===== src/rtl/alarm_bank.sv =====
// alarm_bank: multi-channel BCD alarm unit with a ring/snooze FSM per channel.
// Optional snooze support is compiled in when ALARM_SNOOZE_EN is defined;
// without it each channel only moves between IDLE and RING.
module alarm_bank #(
    parameter int N_ALARMS    = 4,
    parameter int CH_W        = 2,
    parameter int HOURS_24    = 0,
    parameter int RING_SECS   = 16,
    parameter int SNOOZE_SECS = 60
) (
    input  logic                clk,
    input  logic                rst,
    input  logic                tick_1hz,
    input  logic [19:0]         present_time,
    input  logic                edit_en,
    input  logic [CH_W-1:0]     edit_ch,
    input  logic [2:0]          edit_field,
    input  logic                edit_inc,
    input  logic                arm_toggle,
    input  logic                stop,
    input  logic                snooze,
    output logic [19:0]         al_time_rd,
    output logic [N_ALARMS-1:0] armed,
    output logic [N_ALARMS-1:0] ring,
    output logic                any_ring
);

`ifdef ALARM_SNOOZE_EN
    typedef enum logic [1:0] {S_IDLE, S_RING, S_SNOOZE} state_t;
`else
    typedef enum logic {S_IDLE, S_RING} state_t;
`endif

    localparam logic [1:0] MAX_H10 = (HOURS_24 != 0) ? 2'd2 : 2'd1;

    logic [N_ALARMS-1:0][19:0] al_time;
    logic [N_ALARMS-1:0]       ring_nxt;
    logic                      edit_hit;

    // An hour is invalid past 11 (12h) or past 23 (24h)
    function automatic logic hour_bad(input logic [1:0] h10, input logic [3:0] h);
        if (HOURS_24 != 0) hour_bad = (h10 == 2'd2) && (h > 4'd3);
        else               hour_bad = (h10 == 2'd1) && (h > 4'd1);
    endfunction

    // Increment one BCD digit in place; no carry into neighbouring digits
    function automatic logic [19:0] bump(input logic [19:0] t, input logic [2:0] f);
        logic [19:0] r;
        logic [3:0]  d;
        logic [1:0]  h10n;
        r = t;
        case (f)
            3'd0: r[3:0]   = (t[3:0]   >= 4'd9) ? 4'd0 : t[3:0]   + 4'd1;
            3'd1: r[6:4]   = (t[6:4]   >= 3'd5) ? 3'd0 : t[6:4]   + 3'd1;
            3'd2: r[10:7]  = (t[10:7]  >= 4'd9) ? 4'd0 : t[10:7]  + 4'd1;
            3'd3: r[13:11] = (t[13:11] >= 3'd5) ? 3'd0 : t[13:11] + 3'd1;
            3'd4: begin
                d = (t[17:14] >= 4'd9) ? 4'd0 : t[17:14] + 4'd1;
                if (hour_bad(t[19:18], d)) d = 4'd0;
                r[17:14] = d;
            end
            3'd5: begin
                h10n = (t[19:18] >= MAX_H10) ? 2'd0 : t[19:18] + 2'd1;
                r[19:18] = h10n;
                if (hour_bad(h10n, t[17:14])) r[17:14] = 4'd0;
            end
            default: r = t;
        endcase
        return r;
    endfunction

    assign edit_hit = int'(edit_ch) < N_ALARMS;

    // Combinational read-back of the channel being edited
    always_comb begin
        al_time_rd = '0;
        if (edit_hit) al_time_rd = al_time[edit_ch];
    end

    // Alarm time storage and arm flags
    always_ff @(posedge clk) begin
        if (rst) begin
            al_time <= '0;
            armed   <= '0;
        end else begin
            if (edit_en && edit_inc && edit_hit)
                al_time[edit_ch] <= bump(al_time[edit_ch], edit_field);
            if (arm_toggle && edit_hit)
                armed[edit_ch] <= ~armed[edit_ch];
        end
    end

    for (genvar i = 0; i < N_ALARMS; i++) begin : g_ch
        state_t     st, st_nxt;
        logic [7:0] cnt, cnt_nxt;
        logic       match, disarm;

        assign match  = tick_1hz && armed[i] && (present_time == al_time[i]);
        assign disarm = arm_toggle && edit_hit && (int'(edit_ch) == i) && armed[i];

        // Next-state: stop beats disarm beats snooze beats tick/match
        always_comb begin
            st_nxt  = st;
            cnt_nxt = cnt;
            if (stop || disarm) begin
                st_nxt  = S_IDLE;
                cnt_nxt = '0;
            end else begin
                case (st)
                    S_IDLE: if (match) begin
                        st_nxt  = S_RING;
                        cnt_nxt = '0;
                    end
                    S_RING: begin
`ifdef ALARM_SNOOZE_EN
                        if (snooze) begin
                            st_nxt  = S_SNOOZE;
                            cnt_nxt = '0;
                        end else
`endif
                        if (tick_1hz) begin
                            if (cnt == 8'(RING_SECS - 1)) begin
                                st_nxt  = S_IDLE;
                                cnt_nxt = '0;
                            end else begin
                                cnt_nxt = cnt + 8'd1;
                            end
                        end
                    end
`ifdef ALARM_SNOOZE_EN
                    S_SNOOZE: if (tick_1hz) begin
                        if (cnt == 8'(SNOOZE_SECS - 1)) begin
                            st_nxt  = S_RING;
                            cnt_nxt = '0;
                        end else begin
                            cnt_nxt = cnt + 8'd1;
                        end
                    end
`endif
                    default: begin
                        st_nxt  = S_IDLE;
                        cnt_nxt = '0;
                    end
                endcase
            end
        end

        // Channel state register
        always_ff @(posedge clk) begin
            if (rst) begin
                st  <= S_IDLE;
                cnt <= '0;
            end else begin
                st  <= st_nxt;
                cnt <= cnt_nxt;
            end
        end

        assign ring_nxt[i] = (st_nxt == S_RING);
    end

`ifndef ALARM_SNOOZE_EN
    logic       unused_snooze;
    logic [7:0] unused_snooze_secs;
    assign unused_snooze      = snooze;
    assign unused_snooze_secs = 8'(SNOOZE_SECS);
`endif

    // Registered ring outputs, derived from next state so they track the FSM exactly
    always_ff @(posedge clk) begin
        if (rst) begin
            ring     <= '0;
            any_ring <= 1'b0;
        end else begin
            ring     <= ring_nxt;
            any_ring <= |ring_nxt;
        end
    end

endmodule


===== config.mk =====
export PLATFORM = ihp-sg13g2
export DESIGN_NAME = alarm_bank
export DESIGN_NICKNAME = d
export VERILOG_FILES = /design/src/rtl/alarm_bank.sv
export SDC_FILE = /design/constraint.sdc
export NUM_CORES = 1
export LEC_CHECK = 0
export BUFFER_PORTS_ARGS = -buffer_cell sg13g2_buf_2
export CELL_PAD_IN_SITES_DETAIL_PLACEMENT = 0
export CELL_PAD_IN_SITES_GLOBAL_PLACEMENT = 1
export CORE_MARGIN = 24
export CORE_UTILIZATION = 53
export DETAILED_ROUTE_END_ITERATION = 7
export PLACE_DENSITY = 0.88
export SYNTH_ARGS = -nofsm -noshare
export SYNTH_HDL_FRONTEND = slang
export SYNTH_SLANG_ARGS = --single-unit

===== constraint.sdc =====
create_clock -name clk -period 2.4 [get_ports clk]
set_input_delay 0.48 -clock clk [delete_from_list [all_inputs] [get_ports clk]]
set_output_delay 0.48 -clock clk [all_outputs]
set_load 0.01 [all_outputs]

==> impl_summary.log, run 1 <==
INFO  metric timing_worst_slew_pin_value = 623 ps
INFO  metric sinks_on_the_clock_net = 121
INFO  metric synth_area_leaders = sg13g2_dfrbpq_1 43%, sg13g2_nor2_1 7.6%, sg13g2_xnor2_1 7.1%
INFO  metric vias_per_cell = 6.12
INFO  metric power.sequential.fraction = 0.473
INFO  metric cap_viol_max_count = 0
INFO  metric final.hold.worst_slack = 289 ps
INFO  metric insertion_delay = 370 ps
INFO  metric die_x = 209 um
INFO  metric p_per_area = 364 nW/um2
INFO  metric drt-total-wl = 30,500 um
INFO  metric initial_utilization = 0.553
INFO  metric pin_count_of_the_biggest_net_entering_global_routing = 17
INFO  metric io_buffers = 60
INFO  metric ff2ff_path_depth = 7
INFO  metric routed-via-count = 6,522
INFO  metric hpwlAfterDp = 23,400 um
INFO  metric final_antenna_net_count = 0
INFO  metric die_area = 43,800 um2
INFO  metric p_r_area_growth_vs_syn = 18.9%
INFO  metric drt-pass1-iter-count = 5
INFO  metric cell_internal_pwr = 4920 uW
INFO  metric worst_path_maximum_fanout = 8
INFO  metric post-synth-top-area-fraction = 0.430
INFO  metric min_path_type = input pin to register
INFO  metric yosysTopAreaCell = sg13g2_dfrbpq_1
INFO  metric overflow = 0
INFO  metric violated_checks = fanout limit
INFO  metric comb_power_share = 0.061
INFO  metric gr-usage-all-layers = 0.0919
INFO  metric synth_seq_area_share = 0.430
INFO  metric critical-path-top-cell-by-count = sg13g2_buf_2
INFO  metric place_congestion = 0.512
INFO  metric setup_viol = 0
INFO  metric distinct_cell_type_count_of_the_synthesized_netlist = 39
INFO  metric total_leakage_power = 0.619 uW
INFO  metric critPathArrivalTime = 1410 ps
INFO  metric htree_num_levels = 5
INFO  metric cell_with_the_largest_stage_delay_on_the_worst_path = sg13g2_mux4_1
INFO  metric end_kind = output pin
INFO  metric leading_cell_types_in_the_layout_fill_and_taps_excluded = 145 x sg13g2_nor2_1, 121 x sg13g2_dfrbpq_1, 121 x sg13g2_tiehi
INFO  metric wl_per_cell = 28.6 um
INFO  metric placeableCoreArea = 24,900 um2
INFO  metric worst_setup_path_start_kind = input pin
INFO  metric floorplan.rows = 41
INFO  metric finish.net_count = 1,093
INFO  metric leading_cell_type_in_the_layout_fill_and_taps_excluded = sg13g2_nor2_1
INFO  metric n_fill_cell = 1,283
INFO  metric power.switching_fraction = 0.174
INFO  metric clock-skew-final = 6.21 ps
INFO  metric unrepaired_setup_endpoints_after_global_routing = false
INFO  metric drcViolationCount = 0
INFO  metric avgSynthCellArea = 16.2 um2
INFO  metric crit_path_cell_trace = buf_2, buf_8, buf_4, mux4_1, buf_2
INFO  metric cts_root_buf = sg13g2_buf_8
INFO  metric switchingPower = 1040 uW
INFO  metric clk_pin_slew = 20 ps
INFO  metric cts_buffer_depth = 3
INFO  metric worst_slew_margin_rel = 0.752
INFO  metric worst_setup_path_category = input pin to output pin
INFO  metric max_fanout_violation_count = 1
INFO  metric final_layout_size_suffix_gt1_frac = 0.132
INFO  metric postCtsSetupBuffers = 0
INFO  metric yosys_register_bits = 121
INFO  metric cts_inserted_buffers = 49
INFO  metric report.final.hold_viol_count = 0
INFO  metric finalWorstPathRequiredPeriod = 1890 ps
INFO  metric cts.repair.resized = 0
INFO  metric diodes = 0
INFO  metric antenna_violations_before_repair = 0
INFO  metric status = finished, violations left
INFO  metric first_global_vias = 6,518
INFO  metric syn-cell-area = 13,800 um2
INFO  metric timing.final.crit_share = 0.787
INFO  metric critical-path-max-stage-delay = 330 ps
INFO  metric die_boundary_height = 209 um
INFO  metric synth.yosys.warnings = 1
INFO  metric cts-hold-fix-buffers = 0
INFO  metric crit_required = 1920 ps
INFO  metric ir_drop = 0.00672 V
INFO  metric io_pins = 62
INFO  metric maxSlewViolCount = 0
INFO  metric share_clk_of_total_power = 0.466
INFO  metric worst_hold_path.num_cells = 2
INFO  metric syn-instance-count = 852
INFO  metric final.setup.tns = 0 ps
INFO  metric first_iter_violations = 395
INFO  metric fmaxAchievable = 0.529 GHz
INFO  metric grt_pass1_wl = 46,500 um
INFO  metric nWellTaps = 0
INFO  metric tritoncts_clock_tree = built
==> final timing paths <==
path	from	end	slack, ps
max	edit_ch[0]	al_time_rd[1]	510
min	rst	armed[1]	290
max reg2reg	al_time[24]	g_ch[1].cnt[7]	720
min reg2reg	g_ch[2].cnt[3]	g_ch[2].cnt[3]	320
==> sequential cells by signal, summed over array words and instances, names as in the netlist <==
signal	count
al_time	80
g_ch.cnt	32
any_ring	1
armed	4
g_ch.st	1
ring	3
==> layout make-up <==
cell class              count  area (um2)  share of cell area
inverters                  22         125             0.00765
repair buffers            108         925              0.0565
multi-input cells         637        6970               0.426
flip-flops and latches    121        5930               0.362
tie cells                 121         878              0.0536
clock buffers              49        1500              0.0919
clock inverters             7        38.1             0.00233
==> cell families after synthesis <==
family / after synthesis / synth area share
and+or+nand+nor: 365 / 0.236
AOI/OAI and AO/OA: 153 / 0.107
DFF: 121 / 0.430
buffers and inverters: 93 / 0.0626
xor gates and xnor gates: 89 / 0.0938
muxes: 30 / 0.0700
other: 1 / 0.000527
==> power groups by stage <==
stage               logic [uW]  registers (uW)  clock network, uW
floorplan                  254            2830                  0
global placement           354            2830                  0
detailed placement         356            2830                  0
CTS                        358            2810               2790
global route               395            2820               2900
finish                     363            2810               2770
==> through the flow <==
stage	instances	worst slack [ps]	total power (uW)	utilization	instance area (um2)
floorplan	972	848	3080	-	14600
global placement	1009	411	3190	0.595	14800
detailed placement	1009	383	3190	0.595	14800
CTS	1065	524	5960	0.657	16400
global route	1065	468	6110	0.657	16400
finish	1065	511	5950	0.657	16400
==> Yosys cell counts (all sizes together) <==
library cell    n
a21oi          65
nand2b         11
nor4           14
nand3          19
and4            1
dfrbpq        121
tiehi           1
or2             7
and3            5
a221oi          5
nand2          36
inv            22
o21ai          72
or4             4
nor2          148
xnor2          67
nand3b          4
buf            71
mux2            9
xor2           22
or3            10
nand4          23
a21o            7
nor2b          15
and2           14
a22oi           4
mux4           21
nor3           54
==> worst max-delay path: cells and delay by family <==
kind | cells | cell delay [ps]
buffers and inverters | 4 | 600
muxes | 1 | 330
==> routing by layer <==
layer | wire length [um] | part of all wire | up-vias | track usage
Metal4 | 1410 | 0.046 | 2 | 0.00344
Metal3 | 13200 | 0.43 | 188 | 0.144
Metal2 | 15900 | 0.52 | 2987 | 0.230
Metal1 | - | - | 3345 | -
Metal5 | 2 | 0.000066 | - | 0
No activity file was read; power rests on OpenSTA's default activity.
==> run 2, diff against run 1 <==
--- a/config.mk
+++ b/config.mk
@@ -9,9 +9,9 @@
 export CELL_PAD_IN_SITES_DETAIL_PLACEMENT = 0
 export CELL_PAD_IN_SITES_GLOBAL_PLACEMENT = 1
 export CORE_MARGIN = 24
-export CORE_UTILIZATION = 53
+export CORE_UTILIZATION = 44
 export DETAILED_ROUTE_END_ITERATION = 7
-export PLACE_DENSITY = 0.88
+export PLACE_DENSITY = 0.78
 export SYNTH_ARGS = -nofsm -noshare
 export SYNTH_HDL_FRONTEND = slang
 export SYNTH_SLANG_ARGS = --single-unit
==> constraint.sdc (replaced) <==
create_clock -name clk -period 1.6 [get_ports clk]
set_input_delay 0.32 -clock clk [delete_from_list [all_inputs] [get_ports clk]]
set_output_delay 0.32 -clock clk [all_outputs]
set_load 0.01 [all_outputs]
==> impl_summary.log, run 2 (same netlist as run 1, synthesis figures left out) <==
INFO  metric status = finished, violations left
INFO  metric violated_checks = fanout limit
INFO  metric drt-total-wl = 30,700 um
INFO  metric placement.setup.worst_slack = -50.3 ps
INFO  metric final.hold.worst_slack = 189 ps
INFO  metric die_area = 50,600 um2
INFO  metric fmaxAchievable = 0.701 GHz
INFO  metric floorplan.rows = 46
INFO  metric largest_reg_flops = 80
INFO  metric die_x = 225 um
INFO  metric die_boundary_height = 225 um
INFO  metric insertion_delay = 370 ps
INFO  metric leading_cell_type_in_the_layout_fill_and_taps_excluded = sg13g2_nor2_1
INFO  metric tritoncts_clock_tree = built
INFO  metric drcViolationCount = 0
INFO  metric setup_viol = 0
INFO  metric cts.repair.resized = 0
INFO  metric first_global_vias = 6,676
INFO  metric hpwlAfterDp = 24,100 um
INFO  metric nWellTaps = 0
INFO  metric clock-skew-final = 8.27 ps
INFO  metric max_fanout_violation_count = 1
INFO  metric registers.top_by_ff_count = al_time
INFO  metric metal4_wirelength = 370 um
INFO  metric min_path_type = input pin to register
INFO  metric final.setup.tns = 0 ps
INFO  metric diodes = 0
INFO  metric leading_cell_types_in_the_layout_fill_and_taps_excluded = 145 x sg13g2_nor2_1, 121 x sg13g2_dfrbpq_1, 121 x sg13g2_tiehi
INFO  metric routed-via-count = 6,512
INFO  metric wl_per_cell = 27.3 um
INFO  metric vias_per_cell = 5.78
INFO  metric crit_required = 1850 ps
INFO  metric first_iter_violations = 331
INFO  metric maxSlewViolCount = 0
INFO  metric final_antenna_net_count = 0
INFO  metric clk_pin_slew = 20 ps
INFO  metric finalWorstPathRequiredPeriod = 1430 ps
INFO  metric gr-usage-all-layers = 0.0813
INFO  metric route.top_layer_used = Metal5
INFO  metric critPathArrivalTime = 1680 ps
INFO  metric finish.net_count = 1,154
INFO  metric p_per_area = 527 nW/um2
INFO  metric io_buffers = 60
INFO  metric initial_utilization = 0.448
INFO  metric biggestRegsByFlops = al_time x80, g_ch.cnt x32, armed x4
INFO  metric report.final.hold_viol_count = 0
INFO  metric cts_inserted_buffers = 49
INFO  metric worst_path_maximum_fanout = 6
INFO  metric cts-hold-fix-buffers = 0
INFO  metric drt-pass1-iter-count = 4
INFO  metric end_kind = register
INFO  metric route.layer.metal2.wl = 16,600 um
INFO  metric final_layout_size_suffix_gt1_frac = 0.149
INFO  metric cts_root_buf = sg13g2_buf_8
INFO  metric detailroute.wirelength.metal3 = 13,700 um
INFO  metric pin_count_of_the_biggest_net_entering_global_routing = 17
INFO  metric worst_setup_path_start_kind = register
INFO  metric cap_viol_max_count = 0
INFO  metric grt_pass1_wl = 46,900 um
INFO  metric ir_drop = 0.00948 V
INFO  metric cts_buffer_depth = 3
INFO  metric timing.final.crit_share = 0.892
INFO  metric place_congestion = 0.490
INFO  metric worst_setup_path_category = register to register
INFO  metric htree_num_levels = 5
INFO  metric timing_worst_slew_pin_value = 360 ps
INFO  metric io_pins = 62
INFO  metric antenna_violations_before_repair = 0
INFO  metric total_leakage_power = 0.948 uW
INFO  metric worst_slew_margin_rel = 0.856
INFO  metric sinks_on_the_clock_net = 121
INFO  metric overflow = 0
INFO  metric worst_slack = 173 ps
INFO  metric postCtsSetupBuffers = 0
INFO  metric p_r_area_growth_vs_syn = 24.0%
INFO  metric unrepaired_setup_endpoints_after_global_routing = false
INFO  metric placeableCoreArea = 30,700 um2
## run 2: cell count changes in the layout (fill, tap and decap cells not counted), sizes merged
cell / change
buf: +61
## run 2: worst max-delay path, cell delays in order, from the launching register on
cell	delay, ps
sg13g2_dfrbpq_1	230
sg13g2_xnor2_1	150
sg13g2_nand4_1	130
sg13g2_buf_2	110
sg13g2_nor4_2	200
sg13g2_a22oi_1	130
sg13g2_buf_2	130
sg13g2_or3_1	170
sg13g2_a21oi_2	70
## run 2: path summary, 6_finish.rpt
path                       start              to  slack, ps  cells after the start
setup / recovery     al_time[24]  g_ch[1].cnt[3]        170                      8
hold / removal               rst        armed[3]        190                      2
setup reg to reg     al_time[24]  g_ch[1].cnt[3]        170                      8
hold reg to reg   g_ch[0].cnt[0]  g_ch[0].cnt[0]        310                      2
## run 2: power breakdown
group	switching, uW	internal [uW]
sequential	39.4	4180
combinational	336	259
clock	1200	2970
## run 2: metal layers
metal	vias to the layer above	global-route usage
Metal5	-	0
Metal1	3464	-
Metal4	2	0
Metal3	74	0.133
Metal2	2972	0.199
## run 2: through the flow
stage	instances	util	power [uW]	instance area, um2
after floorplan	972	-	4620	14600
after global placement	1070	0.506	4840	15500
after detailed placement	1070	0.506	4840	15500
after CTS	1126	0.556	9010	17100
after global routing	1126	0.556	9250	17100
final	1126	0.556	8990	17100
## run 2: final cells by class
type | instances | area, um2
clock buffers | 49 | 1500
clock inverters | 7 | 38.1
fillers | 1712 | 13600
inverters | 22 | 125
multi-input cells | 637 | 6970
flip-flops and latches | 121 | 5930
tie cells | 121 | 878
repair buffers | 169 | 1630
==> run 3, diff against run 2 <==
--- a/config.mk
+++ b/config.mk
@@ -5,13 +5,15 @@
 export SDC_FILE = /design/constraint.sdc
 export NUM_CORES = 1
 export LEC_CHECK = 0
+export ABC_AREA = 1
 export BUFFER_PORTS_ARGS = -buffer_cell sg13g2_buf_2
 export CELL_PAD_IN_SITES_DETAIL_PLACEMENT = 0
 export CELL_PAD_IN_SITES_GLOBAL_PLACEMENT = 1
 export CORE_MARGIN = 24
-export CORE_UTILIZATION = 44
+export CORE_UTILIZATION = 43
+export CTS_BUF_LIST = sg13g2_buf_8
 export DETAILED_ROUTE_END_ITERATION = 7
-export PLACE_DENSITY = 0.78
+export PLACE_DENSITY = 0.79
 export SYNTH_ARGS = -nofsm -noshare
 export SYNTH_HDL_FRONTEND = slang
 export SYNTH_SLANG_ARGS = --single-unit
==> impl_summary.log, run 3 <==
INFO  metric insertion_delay = 300 ps
INFO  metric final_antenna_net_count = 0
INFO  metric gr-usage-all-layers = 0.0884
INFO  metric vias_per_cell = 5.59
INFO  metric worst_setup_path_start_kind = input pin
INFO  metric fmaxAchievable = 0.653 GHz
INFO  metric end_kind = output pin
INFO  metric synth.yosys.warnings = 1
INFO  metric drt-total-wl = 34,200 um
INFO  metric final.setup.tns = 0 ps
INFO  metric clock-skew-final = 9.39 ps
INFO  metric synth_area_leaders = sg13g2_dfrbpq_1 42%, sg13g2_a21oi_1 8.7%, sg13g2_nand2_1 8.7%
INFO  metric hpwlAfterDp = 27,200 um
INFO  metric max_fanout_violation_count = 1
INFO  metric synth_flop_cell = sg13g2_dfrbpq_1
INFO  metric distinct_cell_type_count_of_the_synthesized_netlist = 31
INFO  metric unrepaired_setup_endpoints_after_global_routing = true
INFO  metric min_path_type = input pin to register
INFO  metric die_boundary_height = 228 um
INFO  metric syn-instance-count = 1,064
INFO  metric maxSlewViolCount = 0
INFO  metric biggestRegsByFlops = al_time x80, g_ch.cnt x32, armed x4
INFO  metric cts-hold-fix-buffers = 0
INFO  metric ir_drop = 0.0112 V
INFO  metric avgSynthCellArea = 13.2 um2
INFO  metric synth_most_common_cell = sg13g2_nand2_1
INFO  metric place_congestion = 0.504
INFO  metric first_iter_violations = 382
INFO  metric overflow = 0
INFO  metric final.hold.worst_slack = 241 ps
INFO  metric cts_inserted_buffers = 49
INFO  metric critPathArrivalTime = 1210 ps
INFO  metric timing_worst_slew_pin_value = 296 ps
INFO  metric worst_slew_margin_rel = 0.882
INFO  metric grt_pass1_wl = 52,000 um
INFO  metric crit_required = 1280 ps
INFO  metric wl_per_cell = 25.1 um
INFO  metric p_r_area_growth_vs_syn = 22.9%
INFO  metric status = finished, violations left
INFO  metric antenna_violations_before_repair = 0
INFO  metric syn-cell-area = 14,000 um2
INFO  metric final_layout_size_suffix_gt1_frac = 0.138
INFO  metric sinks_on_the_clock_net = 121
INFO  metric nWellTaps = 0
INFO  metric tritoncts_clock_tree = built
INFO  metric die_area = 52,200 um2
INFO  metric yosys-top-cells-count = 167 x sg13g2_nand2_1, 135 x sg13g2_a21oi_1, 121 x sg13g2_dfrbpq_1, 112 x sg13g2_inv_1, 107 x sg13g2_nor2_1
INFO  metric timing.final.crit_share = 0.957
INFO  metric placeableCoreArea = 32,000 um2
INFO  metric clk_pin_slew = 20 ps
INFO  metric total_leakage_power = 0.994 uW
INFO  metric htree_num_levels = 5
INFO  metric registers.top_by_ff_count = al_time
INFO  metric cts_root_buf = sg13g2_buf_8
INFO  metric yosys_register_bits = 121
INFO  metric drcViolationCount = 0
INFO  metric synth_seq_area_share = 0.423
INFO  metric cap_viol_max_count = 0
INFO  metric pin_count_of_the_biggest_net_entering_global_routing = 17
INFO  metric p_per_area = 473 nW/um2
INFO  metric report.final.hold_viol_count = 0
INFO  metric initial_utilization = 0.438
INFO  metric worst_setup_path_category = input pin to output pin
INFO  metric worst_path_maximum_fanout = 7
INFO  metric cts_buffer_depth = 3
INFO  metric largest_reg_flops = 80
INFO  metric io_pins = 62
INFO  metric leading_cell_types_in_the_layout_fill_and_taps_excluded = 167 x sg13g2_nand2_1, 135 x sg13g2_a21oi_1, 121 x sg13g2_dfrbpq_1, 121 x sg13g2_tiehi, 119 x sg13g2_inv_1
INFO  metric first_global_vias = 7,639
INFO  metric routed-via-count = 7,598
INFO  metric floorplan.rows = 47
INFO  metric diodes = 0
INFO  metric finish.net_count = 1,387
INFO  metric io_buffers = 60
INFO  metric leading_cell_type_in_the_layout_fill_and_taps_excluded = sg13g2_nand2_1
INFO  metric finalWorstPathRequiredPeriod = 1530 ps
INFO  metric violated_checks = fanout limit
INFO  metric drt-pass1-iter-count = 4
INFO  metric die_x = 228 um
INFO  metric setup_viol = 0
INFO  metric post-synth-top-area-fraction = 0.423
INFO  metric yosysTopAreaCell = sg13g2_dfrbpq_1
run 3: cell types whose count changed after synthesis, sizes merged, moves of 26 or more:
cell / delta
a21oi: +70
nand3: +30
nand2: +142
nor2: -33
o21ai: +34
a22oi: +27
inv: +94
nor2b: +26
xnor2: -42
run 3: power by group:
group / switching [uW] / internal, uW
registers: 53.4 / 4190
logic: 349 / 204
clock network: 1090 / 2250
total: 1490 / 6640
run 3: per-stage QoR:
stage               cells  total power, uW  worst slack, ps   util  cell area, um2
floorplan            1184             4580              229      -           14900
global placement     1301             4810             -104  0.500           16000
detailed placement   1301             4810             -111  0.500           16000
CTS                  1358             8160             27.3  0.537           17200
global route         1359             8400            -16.2  0.538           17200
finish               1359             8130             68.4  0.538           17200
run 3: layout make-up:
cell class                      instances  area [um2]
Sequential cell                       121        5930
Clock inverter                          7        38.1
Fill cell                            1897       14800
Tie cell                              121         878
Clock buffer                           49        1160
Inverter                              116         642
Timing Repair Buffer                  168        1580
Multi-Input combinational cell        777        6990
run 3: routing by layer:
layer,vias to the layer above,wire length (um),track usage,share of wire
Metal2,3400,17300,0.215,0.51
Metal5,-,12,0,0.00035
Metal1,4068,-,-,-
Metal4,2,1170,0.000847,0.034
Metal3,128,15700,0.145,0.46
run 3: cells by family after synthesis:
kind of cell    Yosys count  synth area share
simple gates            463             0.274
xor+xnor                 41            0.0425
other cells               1          0.000518
buf+inv                 165            0.0784
compound gates          273             0.181
flops                   121             0.423
run 3: what timing repair did:
item                                    4_1_cts  5_1_grt
setup buffers                                 1        1
resized for setup                             1        5
pin swaps                                     1        2
cloned                                        0        0
endpoints found under the setup margin        2        7
run 3: path summary, 6_finish.rpt:
check                               startpoint              to  slack, ps  depth (start not counted)
worst max register to register         ring[2]  g_ch[2].cnt[0]        190                         11
worst min-delay path                       rst     al_time[74]        240                          3
worst min register to register  g_ch[2].cnt[3]  g_ch[2].cnt[3]        280                          2
worst max-delay path                edit_ch[0]   al_time_rd[0]         70                         10
run 3: worst max-delay path, stage by stage:
cell and delay, ps:
sg13g2_buf_2 110, sg13g2_buf_1 100, sg13g2_nand2_2 110, sg13g2_inv_2 100, sg13g2_buf_8 110, sg13g2_a22oi_1 60
sg13g2_and2_2 130, sg13g2_buf_1 70, sg13g2_inv_1 30, sg13g2_buf_2 70
